## src/rtl/cdb_arbiter_pkg.sv

```systemverilog
// Shared CDB types: broadcast packet layout and functional-unit indices.
package cdb_arbiter_pkg;

  typedef struct packed {
    logic [31:0] result;
    logic [3:0]  dest_ROB_entry;
    logic        branch_result;
    logic        load_step1;
  } CDB_packet_t;

  localparam int unsigned CDB_PKT_W = $bits(CDB_packet_t);

  typedef enum logic [1:0] {
    FU_ADD = 2'd0,
    FU_BR  = 2'd1,
    FU_LD  = 2'd2,
    FU_MUL = 2'd3
  } fu_idx_e;

endpackage

```

## src/rtl/cdb_arbiter_rr_picker.sv

```systemverilog
// Round-robin picker: first set request at or after ptr, wrapping modulo NUM_FU.
module rr_picker #(
  parameter int unsigned NUM_FU = 4,
  parameter int unsigned PTR_W  = $clog2(NUM_FU)
) (
  input  logic [NUM_FU-1:0] req,
  input  logic [PTR_W-1:0]  ptr,
  output logic [NUM_FU-1:0] gnt,
  output logic [PTR_W-1:0]  gnt_idx
);

  logic        found;
  int unsigned idx;

  // Walking from ptr in ascending order is the rotate / priority-encode /
  // unrotate in one pass; ptr is always < NUM_FU so one subtraction wraps.
  always_comb begin
    gnt     = '0;
    gnt_idx = '0;
    found   = 1'b0;
    idx     = 0;
    for (int unsigned i = 0; i < NUM_FU; i++) begin
      idx = int'(ptr) + i;
      if (idx >= NUM_FU) idx = idx - NUM_FU;
      if (!found && req[idx]) begin
        found    = 1'b1;
        gnt[idx] = 1'b1;
        gnt_idx  = PTR_W'(idx);
      end
    end
  end

endmodule

```

## src/rtl/cdb_arbiter.sv

```systemverilog
// Common Data Bus arbiter: round-robin grant among FUs, registered broadcast.
module cdb_arbiter
  import cdb_arbiter_pkg::*;
#(
  parameter int unsigned NUM_FU = 4,
  parameter int unsigned PTR_W  = $clog2(NUM_FU)
) (
  input  logic                     clk,
  input  logic                     reset,
  input  logic [NUM_FU-1:0]        fu_valid,
  input  CDB_packet_t [NUM_FU-1:0] fu_pkt,
  input  logic                     cdb_stall,
  input  logic                     flush,
  output logic [NUM_FU-1:0]        fu_yumi,
  output logic                     cdb_valid,
  output CDB_packet_t              cdb_pkt
);

  logic [PTR_W-1:0]  rr_ptr;
  logic [PTR_W-1:0]  rr_ptr_next;
  logic [NUM_FU-1:0] gnt;
  logic [PTR_W-1:0]  gnt_idx;
  logic              grant_ok;
  logic              grant;

  rr_picker #(
    .NUM_FU (NUM_FU),
    .PTR_W  (PTR_W)
  ) u_picker (
    .req     (fu_valid),
    .ptr     (rr_ptr),
    .gnt     (gnt),
    .gnt_idx (gnt_idx)
  );

  // Grant is only issued when the bus can actually accept the packet.
  always_comb begin
    grant_ok    = reset && !cdb_stall && !flush;
    grant       = grant_ok && (|fu_valid);
    fu_yumi     = grant_ok ? gnt : '0;
    rr_ptr_next = (gnt_idx == PTR_W'(NUM_FU - 1)) ? '0 : gnt_idx + PTR_W'(1);
  end

  // Output register and pointer; flush beats stall, stall re-presents.
  always_ff @(posedge clk) begin
    if (!reset) begin
      cdb_valid <= 1'b0;
      cdb_pkt   <= '0;
      rr_ptr    <= '0;
    end else if (flush) begin
      cdb_valid <= 1'b0;
    end else if (cdb_stall) begin
      cdb_valid <= cdb_valid;
    end else if (grant) begin
      cdb_valid <= 1'b1;
      cdb_pkt   <= fu_pkt[gnt_idx];
      rr_ptr    <= rr_ptr_next;
    end else begin
      cdb_valid <= 1'b0;
    end
  end

endmodule

```

## config.mk

```make
export PLATFORM = asap7
export DESIGN_NAME = cdb_arbiter
export DESIGN_NICKNAME = d
export VERILOG_FILES = /design/src/rtl/cdb_arbiter_pkg.sv /design/src/rtl/cdb_arbiter_rr_picker.sv /design/src/rtl/cdb_arbiter.sv
export SDC_FILE = /design/constraint.sdc
export NUM_CORES = 1
export LEC_CHECK = 0
export CAP_MARGIN = 20
export CORE_ASPECT_RATIO = 1.5
export CORE_MARGIN = 1.5
export CORE_UTILIZATION = 54
export CORNER = TC
export CTS_CLUSTER_DIAMETER = 5
export CTS_CLUSTER_SIZE = 40
export DETAILED_ROUTE_END_ITERATION = 10
export DONT_BUFFER_PORTS = 1
export GPL_ROUTABILITY_DRIVEN = 0
export GPL_TIMING_DRIVEN = 0
export PLACE_DENSITY = 0.81
export SYNTH_ARGS = -nofsm -noshare
export SYNTH_HDL_FRONTEND = slang
export SYNTH_HIERARCHICAL = 1
export SYNTH_MINIMUM_KEEP_SIZE = 0
export SYNTH_SLANG_ARGS = --single-unit
```

## constraint.sdc

```tcl
# times in ps, capacitances in fF
create_clock -name clk -period 420 [get_ports clk]
set_input_delay 42 -clock clk [delete_from_list [all_inputs] [get_ports clk]]
set_output_delay 42 -clock clk [all_outputs]
set_load 5 [all_outputs]
```

==> metrics.md <==
| Metric | Value |
|---|---|
| Most used cell, CP | AO21x1 |
| Longest Clk Path Bufs | 2 |
| Post-Syn Area | 52.5 um2 |
| Root Driver | BUFx4 |
| Min cycle time layout | 352 ps |
| Hold path endpoint | cdb_valid |
| Arr. time, crit path | 406 ps |
| Die W | 11.1 um |
| Clk slew on worst S/H paths | 24 ps |
| Area growth syn-to-layout | 6.83% |
| Core area | 94.9 um2 |
| Vias per cell | 7.22 |
| Leakage | 52.5 nW |
| CP Launch Point | rr_ptr[1] |
| CTS tree | built |
| MaxCap Viol Count | 0 |
| Outcome | completed |
| HP Class | primary input to flip-flop |
| Reg2reg start | rr_ptr[1] |
| DR iter-0 viols | 68 |
| Max VDD drop | 2.17 mV |
| DRC violations left | 0 |
| Kind of critical path | flip-flop to flip-flop |
| Io pins | 203 |
| Placed Cells | 524 |
| DR WL/cell | 2.51 um |
| Biggest cell delay along the critical path | 53 ps |
| Crit Path Max Fanout | 10 |
| Synth area leaders | DFFHQNx1, AO211x2, AND2x2 |
| RSZ-0062 raised after global routing | false |
| DP HPWL | 1130 um |
| Largest net degree at the start of global routing | 13 |
| M2 WL | 427 um |
| # nets final | 604 |
| First-pass DRT Iterations | 4 |
| Post-synth top area cell | DFFHQNx1 |
| Max-slew violation count | 0 |
| Seq cells post-synth | 41 |
| Max_slew headroom | 81.1% |
| Htree depth | 2 |
| Fin. Hold Viols | 0 |
| Final Cycle Share | 83.9% |
| R2R Setup Slk | 68 ps |
| Routed wire length | 1340 um |
| CTS buffer count | 5 |
| Final setup fails | 0 |
| Ys Warns | 33 |
| R2R Path End | cdb_pkt[5] |
| Slowest cell on the critical path | DFFHQNx1 |
| Syn nets | 596 |
| Vias in the first global route | 3920 |
| Non-filler cells in the finished layout | 533 |
| Avg Cell Area, Syn | 0.121 um2 |
| Setup crit end kind | flip-flop |
| Total track usage | 9.32% |
| Worst path cell trace | INVx1 -> BUFx12f -> AO21x1 -> AO21x1 -> AOI22x1 -> INVx2 -> BUFx3 -> BUFx2 -> AO21x1 -> OA211x2 -> OA21x2 |
| Post-CTS sizing | 0 |
| DRT antenna net count | 0 |
| Layout cell share with drive strength beyond 1 | 58.0% |
| Hold path cells | 2 |
| Die Area | 167 um2 |
| M3 WL | 585 um |
| # clock sinks | 41 |
| Port bufs | 0 |
| Worst skew pair latency | 56 ps |
| Unique masters post-synth | 28 |
| Initial Util | 55.3% |
| Fmax achieved | 2840 MHz |
| Routed wire length on M4 | 146 um |
| Required @ worst endpoint | 474 ps |
| Worst Tran Pin Value | 60.4 ps |
| Yosys top cell area share | 22.8% |
| Antenna diodes | 0 |
| Seq/Total Area, Yosys | 22.8% |
| Total Neg Setup Slack | 0 ps |
| Startpoint types | flip-flop |
| First-pass GRT wire length | 1980 um |
| Chip height | 15.1 um |
| Vias | 3847 |
| Min-delay src | cdb_stall |
| Pwr dens | 5630 mW/mm2 |
| Post-synthesis instance total | 436 |
| Reg2reg path depth | 11 |
| Site row count | 44 |
| Total grt overflow | 0 |
| Clock skew | 3.00 ps |
| Top Layer Used | M5 |
-- power breakdown --
group	leakage, nW	internal (W)	switching [W]
Clock	1.18	0.0000402	0.0000380
Sequential	9.07	0.000123	0.00000363
Combinational	42.2	0.0000546	0.0000565
-- cell families after synthesis --
family	after synthesis	synth area share (%)
DFF	41	22.8
buffers and inverters	89	11.3
xor gates and xnor gates	1	0.305
and+or+nand+nor	133	22.4
AOI/OAI and AO/OA	172	43.2
-- registers in the layout, summed over array words and instances, names as in the netlist --
register	cells
cdb_pkt	38
rr_ptr	2
cdb_valid	1
-- through the flow --
step / hold WS [ps] / total power (W) / utilization [%] / worst slack, ps / area [um2]
floorplan: 61.4 / 0.000232 / - / 98.9 / 52.5
global placement: 61.9 / 0.000242 / 58.0 / 70.8 / 55.1
detailed placement: 62.3 / 0.000243 / 58.0 / 68.3 / 55.1
CTS: 6.98 / 0.000318 / 59.1 / 65.8 / 56.1
global route: 7.00 / 0.000326 / 59.1 / 50.1 / 56.1
finish: 8.33 / 0.000316 / 59.1 / 67.8 / 56.1
-- per-layer routing --
| metal | vias up | global-route usage [%] |
|---|---|---|
| M1 | 1498 | - |
| M2 | 1926 | 15.9 |
| M3 | 287 | 18.4 |
| M4 | 136 | 4.66 |
| M5 | 0 | 6.89 |
| M6 | 0 | 0 |
| M7 | - | 0 |
-- worst max path at each step --
stage / cells after the start / slack, ps / to
finish: 11 / 68 / cdb_pkt[5]
global route: 11 / 50 / cdb_pkt[5]
CTS: 11 / 66 / cdb_pkt[3]
detailed placement: 11 / 68 / cdb_pkt[36]
global placement: 11 / 71 / cdb_pkt[11]
floorplan: 12 / 99 / cdb_pkt[28]
-- cell usage after synthesis (all sizes together) --
master	number
NOR2	39
OAI22	1
BUF	40
AND2	83
OR4	1
AO22	1
NAND2	6
AOI21	1
OA211	43
AND4	1
AOI22	1
DFFHQN	41
OA21	39
AND3	2
OA22	1
OR3	1
INV	49
AO21	46
XNOR2	1
OAI21	1
AO211	38
-- area by class of cell --
| cell class | count | area, um2 |
|---|---|---|
| fill | 512 | 38.8 |
| timing repair buffer | 1 | 0.0729 |
| inverter | 49 | 2.22 |
| tap | 88 | 2.57 |
| clock buffer | 8 | 0.948 |
| sequential | 41 | 12.0 |
| multi-input combinational | 306 | 34.6 |
| buffer | 40 | 3.73 |
-- repair_timing --
item | CTS | global route
setup buffers | 0 | 0
hold buffers | 1 | 0
hold endpoints to repair | 1 | 0
-- worst max-delay path: cells and delay by family (launching register included) --
family                 cells  cell delay, ps
AO/OA/AOI/OAI              6             161
buffers and inverters      5             129
flip-flops                 1              53
-- placed cells by master, fill, tap and decap left out, types with 2 or more instances in the layout --
cell type | Yosys | layout
BUFx6f | 7 | 7
AO21x1 | 46 | 46
DFFHQNx1 | 41 | 41
NAND2x1 | 5 | 5
AND3x1 | 2 | 2
AND2x2 | 82 | 82
OA211x2 | 43 | 43
BUFx2 | 24 | 25
BUFx4f | 0 | 2
AO211x2 | 38 | 38
NOR2x1 | 39 | 39
OA21x2 | 39 | 39
INVx1 | 47 | 47
BUFx4 | 0 | 5
BUFx3 | 8 | 8
Power figures use the tool's default switching activity.
